==> src/rtl/uart_pkg.sv <==
// uart_pkg: shared UART frame constants, RX state encoding and parity helper.
package uart_pkg;
  localparam int FRAME_BITS = 11;
  localparam int DATA_BITS = 8;
  typedef enum logic [2:0] {
    IDLE      = 3'd0,
    START     = 3'd1,
    DATA      = 3'd2,
    PARITY    = 3'd3,
    STOP      = 3'd4,
    WAIT_HIGH = 3'd5
  } rx_state_t;
  function automatic logic parity(input logic [DATA_BITS-1:0] d, input logic odd);
    return ^d ^ odd;
  endfunction
endpackage

==> src/rtl/uart_rx_sync.sv <==
// uart_rx_sync: 2-flop synchronizer for the serial line, resets to the idle-high level.
module uart_rx_sync (
  input  logic baud_clk,
  input  logic rst_n,
  input  logic data_i,
  output logic sync_o
);
  logic [1:0] sync_q;
  always_ff @(posedge baud_clk or negedge rst_n)
    if (!rst_n) sync_q <= 2'b11;
    else sync_q <= {sync_q[0], data_i};
  assign sync_o = sync_q[1];
endmodule

==> src/rtl/uart_rx_sipo.sv <==
// uart_rx_sipo: oversampling UART receiver (start, 8 data LSB first, parity, stop).
// Define UART_RX_SYNC_EN to put a 2-flop synchronizer in front of the line sampler.
module uart_rx_sipo
  import uart_pkg::*;
#(
  parameter int OVERSAMPLE = 16,
  parameter bit PARITY_ODD = 1'b0
) (
  input  logic                 baud_clk,
  input  logic                 rst_n,
  input  logic                 data_rx,
  input  logic                 rx_ack,
  output logic [DATA_BITS-1:0] data_out,
  output logic                 rx_ready,
  output logic                 parity_err,
  output logic                 frame_err,
  output logic                 overrun_err,
  output logic                 active_flag
);
  localparam int H = OVERSAMPLE / 2;
  localparam int TW = $clog2(OVERSAMPLE);
  localparam int BW = $clog2(DATA_BITS);
  rx_state_t state_q;
  logic [TW-1:0] tick_q;
  logic [BW-1:0] bit_q;
  logic [DATA_BITS-1:0] shift_q, data_q;
  logic par_bad_q, parity_q, frame_q, ready_q, overrun_q;
  logic ready_d, overrun_d;
  logic rx_s, sample, commit;
`ifdef UART_RX_SYNC_EN
  uart_rx_sync u_sync (
    .baud_clk(baud_clk),
    .rst_n   (rst_n),
    .data_i  (data_rx),
    .sync_o  (rx_s)
  );
`else
  assign rx_s = data_rx;
`endif
  // START waits half a bit to land mid-bit; every later bit is a full bit period on.
  assign sample = (state_q == START) ? (tick_q == TW'(H - 1)) : (tick_q == TW'(OVERSAMPLE - 1));
  assign commit = (state_q == STOP) && sample;
  always_comb begin
    ready_d   = commit | (ready_q & ~rx_ack);
    overrun_d = commit ? (overrun_q | (ready_q & ~rx_ack)) : (overrun_q & ~rx_ack);
  end
  always_ff @(posedge baud_clk or negedge rst_n)
    if (!rst_n) begin
      state_q   <= IDLE;
      tick_q    <= '0;
      bit_q     <= '0;
      shift_q   <= '0;
      par_bad_q <= 1'b0;
      data_q    <= '0;
      parity_q  <= 1'b0;
      frame_q   <= 1'b0;
      ready_q   <= 1'b0;
      overrun_q <= 1'b0;
    end else begin
      tick_q    <= (state_q == IDLE || state_q == WAIT_HIGH || sample) ? '0 : tick_q + 1'b1;
      ready_q   <= ready_d;
      overrun_q <= overrun_d;
      if (commit) begin
        data_q   <= shift_q;
        parity_q <= par_bad_q;
        frame_q  <= ~rx_s;
      end
      case (state_q)
        IDLE: if (!rx_s) begin
          state_q <= START;
          bit_q   <= '0;
        end
        START: if (sample) state_q <= rx_s ? IDLE : DATA;
        DATA: if (sample) begin
          shift_q <= {rx_s, shift_q[DATA_BITS-1:1]};
          bit_q   <= bit_q + 1'b1;
          if (bit_q == BW'(DATA_BITS - 1)) state_q <= PARITY;
        end
        PARITY: if (sample) begin
          par_bad_q <= rx_s != parity(shift_q, PARITY_ODD);
          state_q   <= STOP;
        end
        STOP: if (sample) state_q <= rx_s ? IDLE : WAIT_HIGH;
        WAIT_HIGH: if (rx_s) state_q <= IDLE;
        default: state_q <= IDLE;
      endcase
    end
  assign data_out    = data_q;
  assign rx_ready    = ready_q;
  assign parity_err  = parity_q;
  assign frame_err   = frame_q;
  assign overrun_err = overrun_q;
  assign active_flag = (state_q != IDLE) && (state_q != WAIT_HIGH);
endmodule
==> config.mk <==
export PLATFORM = asap7
export DESIGN_NAME = uart_rx_sipo
export DESIGN_NICKNAME = d
export VERILOG_FILES = /design/src/rtl/uart_pkg.sv /design/src/rtl/uart_rx_sync.sv /design/src/rtl/uart_rx_sipo.sv
export SDC_FILE = /design/constraint.sdc
export NUM_CORES = 1
export LEC_CHECK = 0
export BUFFER_PORTS_ARGS = -buffer_cell BUFx2_ASAP7_75t_R
export CAP_MARGIN = 20
export CELL_PAD_IN_SITES_DETAIL_PLACEMENT = 1
export CELL_PAD_IN_SITES_GLOBAL_PLACEMENT = 1
export CORE_ASPECT_RATIO = 0.8
export CORE_UTILIZATION = 53
export CORNER = TC
export CTS_BUF_LIST = BUFx4_ASAP7_75t_R
export DETAILED_ROUTE_END_ITERATION = 6
export PLACE_DENSITY = 0.95
export SYNTH_ARGS = -nofsm -noshare
export SYNTH_HDL_FRONTEND = slang
export SYNTH_SLANG_ARGS = --single-unit
==> constraint.sdc <==
# times in ps, capacitances in fF
create_clock -name baud_clk -period 742 [get_ports baud_clk]
set_input_delay 111.3 -clock baud_clk [delete_from_list [all_inputs] [get_ports baud_clk]]
set_output_delay 111.3 -clock baud_clk [all_outputs]
set_load 5 [all_outputs]
# ---- Yosys cells after proc, flatten, opt, wreduce, memory -nomap -nowiden
# Index checks and enable logic that the tools add are counted.
dict set report totals {
  regBits 31
  output_inout_bits 13
}
dict set report op_classes {
  muxes 16
  bitwise_logic 6
  n_reduce_logical 12
  n_eq_ne 17
  n_addsub 2
}
# operator n
set op_table {}
lappend op_table {{$mux 3} 10}
lappend op_table {{$pmux 3 s6} 1}
lappend op_table {{$ne 2x2->1 const B} 7}
lappend op_table {{$eq 3x3->1 const B} 3}
lappend op_table {{$reduce_xor 8->1} 1}
lappend op_table {{$reduce_and 7->1} 1}
lappend op_table {{$eq 3x2->1 const B} 2}
lappend op_table {{$pmux 3 s2} 1}
lappend op_table {{$add 4x1->4 const B} 1}
lappend op_table {{$eq 4x3->1 const B} 1}
lappend op_table {{$eq 4x4->1 const B} 1}
lappend op_table {{$mux 4} 1}
lappend op_table {{$reduce_and 2->1} 2}
lappend op_table {{$add 3x1->3 const B} 1}
lappend op_table {{$eq 3x1->1 const B} 1}
lappend op_table {{$logic_not 3->1} 1}
lappend op_table {{$ne 3x3->1 const B} 1}
lappend op_table {{$reduce_and 3->1} 1}
lappend op_table {{$reduce_bool 3->1} 1}
lappend op_table {{$and 1x1->1} 2}
lappend op_table {{$logic_and 1x1->1} 2}
lappend op_table {{$logic_or 1x1->1} 2}
lappend op_table {{$mux 1} 2}
lappend op_table {{$mux 2} 1}
lappend op_table {{4 further kinds} 6}

# ---- Logic depth before layout (Yosys ltp)
# Gate-level depths: netlist of the first run.
dict set report depth {
  depth_word 4
  ltp_mapped 7
}

# ---- Worst setup path before layout of the first run
# Ideal clock, no wire load.
dict set report synth_timing {
  path_type {reg2reg}
  startpoint {reg tick_q[0]}
  endpoint {reg shift_q[6]}
  stages_incl_launch_ff 8
  slack_ps 468.3
  t_arrival_ps 254.9
  required_ps 723.2
  path_buffers 2
  cell_sequence {DFFASRHQNx1 OR3x2 OR2x2 OR3x1 BUFx6f BUFx12f NAND2x1 OA21x2}
}
dict set report synth_between {
  elab_chain_len 3
  word_cells_on_any_way 4
  classes_between {eq/ne (2); mux (1); reduce/logical (1)}
}
# element line_no
set synth_rtl {}
lappend synth_rtl {{from (decl)} uart_rx_sipo.sv:24} ;# logic [TW-1:0] tick_q;
lappend synth_rtl {{from (signal assigned)} uart_rx_sipo.sv:60} ;# tick_q <= (state_q == IDLE || state_q == WAIT_HIGH || sample) ? '0 : tick_q + 1'b1;
lappend synth_rtl {{$eq 4x4->1 or $eq 4x3->1 (tied branches)} uart_rx_sipo.sv:41} ;# assign sample = (state_q == START) ? (tick_q == TW'(H - 1)) : (tick_q == TW'(OVERSAMPLE - 1));
lappend synth_rtl {{$mux 1 (*)} uart_rx_sipo.sv:41}
lappend synth_rtl {{$reduce_and 2->1 (no source line) (*)} -}
lappend synth_rtl {{to (signal assigned)} uart_rx_sipo.sv:75} ;# shift_q <= {rx_s, shift_q[DATA_BITS-1:1]};
lappend synth_rtl {{to (decl)} uart_rx_sipo.sv:26} ;# logic [DATA_BITS-1:0] shift_q, data_q;
# Every way passes the cells marked *; elsewhere a longest branch is shown, timed or not.
# A chain may end at the register's enable or synchronous reset.

# ---- Worst setup path after layout of the first run
dict set report layout_timing {
  startpoint {reg state_q[1]}
  endpoint {out active_flag}
}
dict set report layout_between {
  elab_chain_len 2
  word_cells_on_any_way 3
  classes_between {eq/ne (1); reduce/logical (2)}
}
# element line_no
set layout_rtl {}
lappend layout_rtl {{from (decl)} uart_rx_sipo.sv:23} ;# rx_state_t state_q;
lappend layout_rtl {{from (signal assigned)} uart_rx_sipo.sv:73} ;# START: if (sample) state_q <= rx_s ? IDLE : DATA;
lappend layout_rtl {{from (signal assigned)} uart_rx_sipo.sv:83} ;# STOP: if (sample) state_q <= rx_s ? IDLE : WAIT_HIGH;
lappend layout_rtl {{$ne 3x3->1 or $reduce_bool 3->1 (tied branches)} uart_rx_sipo.sv:93} ;# assign active_flag = (state_q != IDLE) && (state_q != WAIT_HIGH);
lappend layout_rtl {{$logic_and 1x1->1 (*)} uart_rx_sipo.sv:93}
lappend layout_rtl {{to (decl)} uart_rx_sipo.sv:18} ;# output logic active_flag
# Marked as above.

==> key figures, run 1 <==
Synth
  – Top cell type's share of synthesized area: 49.03%
  – Post-synthesis cell type count: 28
  – Area of the mapped netlist: 23.97 µm²
  – Largest cells by area after synthesis: DFFASRHQNx1 (49%), OA21x2 (10%), NAND2x1 (8.0%)
  – Post-synthesis register bit count: 31
  – Mean Syn Cell Area: 0.1480 µm²
  – Seq/Total Area, Yosys: 49.03%
  – Synth Instances: 162
  – Yosys top cell by area: DFFASRHQNx1
  – YS warnings: 1

Clocking
  – CTS Sinks: 31
  – Gates resized, CTS repair: 0
  – Root Driver: BUFx4
  – Maximum clock path buffer count: 2
  – Clock slew at reported path FFs: 19 ps
  – Total CTS buffers: 5
  – Number of H-tree levels: 2
  – Hold_buf cts: 0
  – Clock Latency Late Sink: 54 ps
  – Postcts setup bufs: 0
  – CTS tree: built

Power and ir drop
  – Total power: 164.1 µW
  – VDD IR max: 1.774 mV
  – Pwr per Cell Area: 5993 nW/µm²
  – Leakage: 0.01959 µW

Global routing
  – Number of global-route vias before repair: 1482
  – Gr ovfl total: 0
  – Total GRT Usage: 7.713%
  – First-pass GRT wire length: 727 µm
  – Largest net degree at the start of global routing: 32

Die
  – Die area: 76.28 µm²
  – Die Ht: 8.014 µm
  – Die X: 9.518 µm
  – Core box area: 42.25 µm²
  – Initial Util: 56.73%
  – I/O Pins: 17
  – Rows: 21

Timing
  – Setup violations, final: 0
  – Pin slew with the least headroom to its limit: 175.2 ps
  – Final period utilization: 52.63%
  – Clock Skew: 2.842 ps
  – Number of failing hold endpoints at the final stage: 0
  – Tmin final: 390.5 ps
  – Headroom to the max-slew limit: 45.25%
  – Fmax: 2561 MHz
  – Worst Slack Setup Final: 351.5 ps
  – Fin Setup TNS: 0 ps
  – Unrepaired setup endpoints after global routing: no
  – Slew Viols, Final: 0

Setup path
  – R2R Path End: parity_err
  – Startpoint type of the worst setup path: flip-flop
  – Reg2Reg Launch Point: tick_q[0]
  – CP peak stage delay: 102 ps
  – Worst path slowest cell: DFFASRHQNx1
  – CP Capture Point: active_flag
  – CP arrival: 279 ps
  – Crit-path cells: INVx1, AO21x1, BUFx2
  – Flop2flop setup slack: 414 ps
  – CP endpoint kind: primary output
  – Critical Path RT: 631 ps
  – Crit path max fanout: 13
  – Worst Setup Path Type: reg2out
  – Crit path from: state_q[1]
  – Worst reg2reg path depth: 4

Routing
  – DRT iter0 DRCs: 52
  – M3 wire length: 225 µm
  – DRT M2 WL: 155 µm
  – WL M4: 38 µm
  – Via count: 1544
  – Drt pass-1 iters: 4
  – ANT nets after route: 0
  – Final WL: 430 µm
  – Detailed-route DRC error count: 0
  – Routed wire per std cell: 1.727 µm
  – Detail-routed via count per cell: 6.201

Finish
  – Fin util: 64.80%
  – Layout cell share with drive strength beyond 1: 31.88%
  – FILL cells: 326
  – Synthesis-to-finish area growth: 14.23%
  – Nets: 211
  – ANT cells: 0
  – Most frequent cells in the layout: DFFASRHQNx1 (31), TIEHIx1 (31), INVx1 (27)

Placement
  – Final GP Congestion: 0.5103
  – PortBufs: 16
  – Detailed Place HPWL: 334.4 µm
  – Post-place setup slack: 415.9 ps

Worst hold path
  – Worst Hold Class: reg2reg

Flow run
  – Max-cap violations: 0

Outcome
  – Status: completed
-- cell families (layout without fill, tap and decap cells) --
group                  after synthesis  count (layout)  synth area share (%)
XOR/XNOR                            10              10                 6.691
buffers and inverters               35              50                 8.759
AND/OR/NAND/NOR                     48              48                 18.67
flip-flops                          31              31                 49.03
AO/OA/AOI/OAI                       37              37                 16.67
other                                1              31                0.1825
-- cell usage after synthesis --
master,instances
BUFx6f,2
OR3x1,4
NOR2x1,3
NAND2x1,22
OA211x2,1
TIEHIx1,1
XNOR2x2,8
AND5x1,1
OAI22x1,2
INVx1,27
AO31x2,1
AND3x1,3
AND2x2,2
OR4x2,1
OR5x1,2
AOI21x1,1
NAND3x1,1
OAI21x1,3
BUFx2,5
BUFx12f,1
OR4x1,3
XOR2x2,2
AND4x1,2
OR3x2,1
OA21x2,24
OR2x2,3
DFFASRHQNx1,31
AO21x1,5
-- report_power, final --
| group | switching, µW | leakage [µW] | total [µW] | internal (µW) |
|---|---|---|---|---|
| Clock | 16.0 | 0.000699 | 28.8 | 12.8 |
| Sequential | 16.6 | 0.00463 | 66.0 | 49.4 |
| Combinational | 29.8 | 0.0143 | 69.3 | 39.5 |
| Total | 62.4 | 0.0196 | 164 | 102 |
-- per-stage QoR --
step           instance area (µm²)  hold WS (ps)  std cells
4_1_cts                      27.38         60.78        249
6_report                     27.38         60.37        249
3_3_place_gp                 26.75         59.96        242
3_5_place_dp                 26.75         61.24        242
5_1_grt                      27.38         61.68        249
2_1_floorplan                25.28         58.41        192
-- worst min path at each step --
stage                  start       end  slack [ps]  cells after the start
CTS                 rx_ready  rx_ready          61                      1
detailed placement  rx_ready  rx_ready          61                      1
global route        rx_ready  rx_ready          62                      1
finish              rx_ready  rx_ready          60                      1
floorplan           rx_ready  rx_ready          58                      1
global placement    rx_ready  rx_ready          60                      1
-- cell type report --
cell class / count / area (µm²) / share of cell area [%]
clock buffers: 5 / 0.5103 / 1.864
clock inverters: 2 / 0.1166 / 0.4260
inverters: 27 / 1.181 / 4.313
multi-input cells: 95 / 10.07 / 36.79
flip-flops and latches: 31 / 11.75 / 42.92
well taps: 42 / 1.225 / 4.473
tie cells: 31 / 1.356 / 4.952
repair buffers: 16 / 1.166 / 4.260
-- routing by layer --
metal	part of all wire, %	track usage [%]	up-vias
M3	52	15.64	84
M4	8.8	2.825	17
M6	0	0	0
M2	36	16.83	865
M1	-	-	578
M5	2.3	2.585	0
M7	0	0	-
-- registers in the layout, indices dropped and copies added (netlist names) --
register	count
rx_ready	1
shift_q	8
state_q	3
frame_err	1
tick_q	4
par_bad_q	1
bit_q	3
parity_err	1
overrun_err	1
data_out	8
-- critical path, delay by kind of cell, from the launching register on --
kind                   cells  cell delay, ps
DFF                        1             102
buffers and inverters      2              78
AOI/OAI and AO/OA          1              43
Note: power is estimated with default switching activity, not from simulation.
==> inputs of run 2 (changes only) <==
--- a/config.mk
+++ b/config.mk
@@ -10,11 +10,11 @@
 export CELL_PAD_IN_SITES_DETAIL_PLACEMENT = 1
 export CELL_PAD_IN_SITES_GLOBAL_PLACEMENT = 1
 export CORE_ASPECT_RATIO = 0.8
-export CORE_UTILIZATION = 53
+export CORE_UTILIZATION = 50
 export CORNER = TC
 export CTS_BUF_LIST = BUFx4_ASAP7_75t_R
 export DETAILED_ROUTE_END_ITERATION = 6
-export PLACE_DENSITY = 0.95
+export PLACE_DENSITY = 0.93
 export SYNTH_ARGS = -nofsm -noshare
 export SYNTH_HDL_FRONTEND = slang
 export SYNTH_SLANG_ARGS = --single-unit
==> constraint.sdc (replaced) <==
# times in ps, capacitances in fF
create_clock -name baud_clk -period 400 [get_ports baud_clk]
set_input_delay 60 -clock baud_clk [delete_from_list [all_inputs] [get_ports baud_clk]]
set_output_delay 60 -clock baud_clk [all_outputs]
set_load 5 [all_outputs]
==> key figures, run 2 (synthesis gave the netlist of run 1 again) <==
Outcome
  – Status: completed

Die
  – Die X: 9.741 µm (+2.3%)
  – Core box area: 45.55 µm² (+7.8%)
  – Die area: 79.81 µm² (+4.6%)
  – Die Ht: 8.193 µm (+2.2%)
  – Initial Util: 52.63% (-4.1 points)
  – I/O Pins: 17 (unchanged)
  – Rows: 22 (+4.8%)

Finish
  – Layout cell share with drive strength beyond 1: 32.54% (+0.65 points)
  – Most frequent cells in the layout: DFFASRHQNx1 (31), TIEHIx1 (31), INVx1 (27)
  – ANT cells: 0 (unchanged)
  – Nets: 212 (+0.47%)
  – Synthesis-to-finish area growth: 15.14%
  – Non-filler cells, final: 253 (+1.6%)

Clocking
  – Clock slew at reported path FFs: 21 ps (about the same)
  – Root Driver: BUFx4
  – Number of H-tree levels: 2 (unchanged)
  – Postcts setup bufs: 0 (unchanged)
  – Maximum clock path buffer count: 2 (unchanged)
  – Hold_buf cts: 0 (unchanged)
  – CTS Sinks: 31 (unchanged)
  – Total CTS buffers: 5 (unchanged)
  – CTS tree: built
  – Gates resized, CTS repair: 0 (unchanged)
  – Clock Latency Late Sink: 54 ps (about the same)

Routing
  – Drt pass-1 iters: 2 (-2)
  – Final WL: 412 µm (-4.2%)
  – DRT M2 WL: 156 µm (+0.65%)
  – ANT nets after route: 0 (unchanged)
  – Routed wire per std cell: 1.628 µm (-5.7%)
  – DRT iter0 DRCs: 37 (-29%)
  – Highest routed layer: M5
  – WL M4: 31 µm (-18%)
  – M3 wire length: 212 µm (-5.8%)
  – Via count: 1468 (-4.9%)
  – Detail-routed via count per cell: 5.802 (-6.4%)
  – Detailed-route DRC error count: 0 (unchanged)

Setup path
  – Crit-path cells: INVx1, AO21x1, BUFx2
  – CP arrival: 278 ps (-2 ps)
  – Startpoint type of the worst setup path: flip-flop
  – Critical Path RT: 340 ps (-291 ps)
  – CP endpoint kind: primary output
  – Crit path max fanout: 13 (unchanged)
  – Worst Setup Path Type: reg2out
  – Worst path slowest cell: DFFASRHQNx1
  – CP peak stage delay: 104 ps (about the same)

Timing
  – Headroom to the max-slew limit: 55.55% (+10 points)
  – Setup violations, final: 0 (unchanged)
  – Fmax: 2963 MHz
  – Clock Skew: 2.742 ps (-0.1002 ps)
  – Final period utilization: 84.38%
  – Slew Viols, Final: 0 (unchanged)
  – Number of failing hold endpoints at the final stage: 0 (unchanged)
  – Fin Setup TNS: 0 ps (unchanged)
  – Pin slew with the least headroom to its limit: 142.2 ps (-32.97 ps)
  – Unrepaired setup endpoints after global routing: no
  – Tmin final: 337.5 ps

Global routing
  – Total GRT Usage: 6.870% (-0.84 points)
  – Largest net degree at the start of global routing: 32 (unchanged)
  – First-pass GRT wire length: 696 µm (-4.3%)
  – Gr ovfl total: 0 (unchanged)
  – Number of global-route vias before repair: 1469 (-0.88%)

Placement
  – Inst Count DP: 245 (+1.2%)
  – Detailed Place HPWL: 309.3 µm (-7.5%)
  – PortBufs: 16 (unchanged)
  – Final GP Congestion: 0.5013 (-1.8%)

Power and ir drop
  – VDD IR max: 3.405 mV (+92%)
  – Pwr per Cell Area: 11120 nW/µm² (+85%)
  – Leakage: 0.01987 µW (+1.4%)

Worst hold path
  – Worst Hold Class: in2reg

Flow run
  – Max-cap violations: 0 (unchanged)
## run 2: changes by cell type in the layout (fill, tap and decap cells not counted), sizes merged
cell / previous run / this run
BUF: 21 / 22
INV: 29 / 30
## run 2: report_power, final
part | total, µW | switching, µW | internal [µW]
clock | 57.6 | 32.8 | 24.8
combinational | 127 | 54.3 | 73.2
sequential | 122 | 30.2 | 91.5
total | 307 | 117 | 190
## run 2: worst max-delay path: cells and delay by family (launching register included)
family,cells,cell delay (ps)
compound gates,1,42
flops,1,104
buf+inv,2,76
## run 2: final cells by class
class | instances | area [µm²]
Clock buffer | 5 | 0.5103
Multi-Input combinational cell | 95 | 10.07
Tap cell | 44 | 1.283
Timing Repair Buffer | 17 | 1.254
Clock inverter | 3 | 0.1895
Sequential cell | 31 | 11.75
Fill cell | 327 | 17.95
Tie cell | 31 | 1.356
Inverter | 27 | 1.181
## run 2: final timing paths
kind	startpoint	endpoint	slack [ps]	cells past startpoint
min	rx_ack	rx_ready	16	2
min reg2reg	overrun_err	overrun_err	62	1
max reg2reg	tick_q[0]	shift_q[3]	87	5
min in group asynchronous	rst_n	state_q[0]	22	1
max in group asynchronous	rst_n	tick_q[1]	343	1
max	state_q[1]	active_flag	62	3
## run 2: metrics by stage
stage               util [%]  total power (µW)  hold slack, ps  setup slack (ps)  area, µm²
detailed placement     59.06             250.4           61.95             89.72      26.90
global placement       59.06             246.6           60.18             98.50      26.90
floorplan                  -             238.2           38.84             126.3      25.28
CTS                    60.60             308.1           15.27             63.07      27.60
finish                 60.60             306.8           15.90             62.47      27.60
global route           60.60             318.3           14.21             50.84      27.60
## run 2: per-layer routing
metal | track usage [%] | vias up
M7 | 0 | -
M6 | 0 | 0
M5 | 2.269 | 0
M4 | 2.187 | 16
M3 | 14.20 | 67
M2 | 14.86 | 804
M1 | - | 581
==> inputs of run 3 (changes only) <==
==> constraint.sdc (replaced) <==
# times in ps, capacitances in fF
create_clock -name baud_clk -period 344 [get_ports baud_clk]
set_input_delay 51.6 -clock baud_clk [delete_from_list [all_inputs] [get_ports baud_clk]]
set_output_delay 51.6 -clock baud_clk [all_outputs]
set_load 5 [all_outputs]
==> key figures, run 3 (synthesis gave the netlist of run 1 again) <==
Setup path
  – CP endpoint kind: primary output
  – Crit path from: state_q[2]
  – Crit path max fanout: 9 (-4)
  – CP arrival: 276 ps (about the same)
  – Worst Setup Path Type: reg2out
  – Startpoint type of the worst setup path: flip-flop
  – Critical Path RT: 292 ps (-48 ps)
  – Reg2Reg Launch Point: tick_q[0]
  – Worst reg2reg path depth: 5 (unchanged)
  – R2R Path End: shift_q[4]
  – Flop2flop setup slack: 30 ps (-58 ps)
  – CP Capture Point: active_flag

Timing
  – Setup violations, final: 0 (unchanged)
  – Clock Skew: 4.136 ps (+1.394 ps)
  – Fin Setup TNS: 0 ps (unchanged)
  – Pin slew with the least headroom to its limit: 144.4 ps (+2.198 ps)
  – Slew Viols, Final: 0 (unchanged)
  – Final period utilization: 95.27%
  – Unrepaired setup endpoints after global routing: no
  – Tmin final: 327.7 ps
  – Headroom to the max-slew limit: 54.87% (-0.69 points)
  – Fmax: 3051 MHz
  – Number of failing hold endpoints at the final stage: 0 (unchanged)

Clocking
  – Gates resized, CTS repair: 0 (unchanged)
  – Number of H-tree levels: 2 (unchanged)
  – CTS tree: built
  – Clock Latency Late Sink: 56 ps (+2 ps)
  – Root Driver: BUFx4
  – Total CTS buffers: 5 (unchanged)
  – Maximum clock path buffer count: 2 (unchanged)
  – Clock slew at reported path FFs: 21 ps (about the same)
  – Hold_buf cts: 0 (unchanged)
  – Postcts setup bufs: 0 (unchanged)
  – CTS Sinks: 31 (unchanged)

Global routing
  – First-pass GRT wire length: 711 µm (+2.2%)
  – Total GRT Usage: 7.174% (+0.30 points)
  – Largest net degree at the start of global routing: 32 (unchanged)
  – Gr ovfl total: 0 (unchanged)
  – Number of global-route vias before repair: 1472 (+0.20%)

Power and ir drop
  – Comb power frac: 43.6% (+2.0 points)
  – Leakage: 0.01999 µW (+0.61%)
  – Cell internal pwr: 222.0 µW (+17%)
  – Flop pwr share: 37.7% (-2.0 points)
  – Pwr per Cell Area: 13070 nW/µm² (+18%)
  – Net Sw Frac: 38.62% (+0.40 points)
  – Net switching power: 139.7 µW (+19%)
  – VDD IR max: 3.445 mV (+1.2%)
  – Part of the power in the clock network: 18.7% (about the same)

Worst hold path
  – Worst Hold Class: in2reg

Die
  – Rows: 22 (unchanged)
  – Die area: 79.81 µm² (unchanged)
  – I/O Pins: 17 (unchanged)
  – Die X: 9.741 µm (unchanged)
  – Die Ht: 8.193 µm (unchanged)
  – Initial Util: 52.63% (unchanged)
  – Core box area: 45.55 µm² (unchanged)

Routing
  – Routed wire per std cell: 1.697 µm (+4.2%)
  – Detailed-route DRC error count: 0 (unchanged)
  – Via count: 1542 (+5.0%)
  – Drt pass-1 iters: 3 (+1)
  – Final WL: 431 µm (+4.6%)
  – Detail-routed via count per cell: 6.071 (+4.6%)
  – ANT nets after route: 0 (unchanged)
  – DRT iter0 DRCs: 29 (-22%)

Placement
  – Inst Count DP: 246 (+0.41%)
  – Detailed Place HPWL: 319 µm (+3.1%)
  – PortBufs: 16 (unchanged)
  – Final GP Congestion: 0.5088 (+1.5%)

Finish
  – ANT cells: 0 (unchanged)
  – Most frequent cells in the layout: DFFASRHQNx1 (31), TIEHIx1 (31), INVx1 (27)
  – Synthesis-to-finish area growth: 15.51%
  – Nets: 213 (+0.47%)
  – FILL cells: 342 (+4.6%)
  – Non-filler cells, final: 254 (+0.40%)
  – Multi-input gate area: 10.07 µm² (unchanged)
  – Reg area: 11.75 µm² (unchanged)
  – Layout cell share with drive strength beyond 1: 32.86% (+0.32 points)

Outcome
  – Status: completed

Flow run
  – Max-cap violations: 0 (unchanged)
==> run 3: final cells by class <==
class,instances,area share [%]
multi-input combinational,95,36.39
tap,44,4.634
tie,31,4.897
sequential,31,42.44
clock inverter,3,0.6846
clock buffer,5,1.843
inverter,27,4.265
timing repair buffer,18,4.845
==> run 3: worst min-delay path by stage <==
stage | from | to | depth (start not counted)
floorplan | rst_n | bit_q[0] | 0
global placement | rx_ready | rx_ready | 1
detailed placement | overrun_err | overrun_err | 1
CTS | rx_ack | rx_ready | 2
global route | rx_ack | rx_ready | 2
finish | rx_ack | rx_ready | 2
==> run 3: per-layer routing <==
layer	global-route usage [%]	wire length, µm
M7	0	0
M6	0	0
M5	2.593	14
M4	2.584	34
M3	15.00	222
M2	14.85	160
==> run 3: worst max-delay path, stage by stage, from the launching register on <==
cell	delay (ps)
DFFASRHQNx1	93
NAND2x1	48
AO21x1	41
BUFx2	36
==> run 3: power groups by stage <==
stage,sequential (µW),clock (µW),combinational (µW)
after floorplan,131,0,146
after global placement,137,0,152
after detailed placement,139,0,156
after CTS,136,67.9,157
after global routing,139,71.2,163
final,136,67.6,158
==> run 3: per-stage QoR <==
step | hold WS, ps | instance area (µm²) | setup WS [ps] | util [%] | power, µW
2_1_floorplan | 30.44 | 25.28 | 70.27 | - | 277.0
3_3_place_gp | 60.24 | 26.99 | 41.22 | 59.25 | 288.5
3_5_place_dp | 62.40 | 26.99 | 28.95 | 59.25 | 295.0
4_1_cts | 6.011 | 27.69 | 19.87 | 60.79 | 361.1
5_1_grt | 4.953 | 27.69 | 8.174 | 60.79 | 372.8
6_report | 5.899 | 27.69 | 16.27 | 60.79 | 361.7
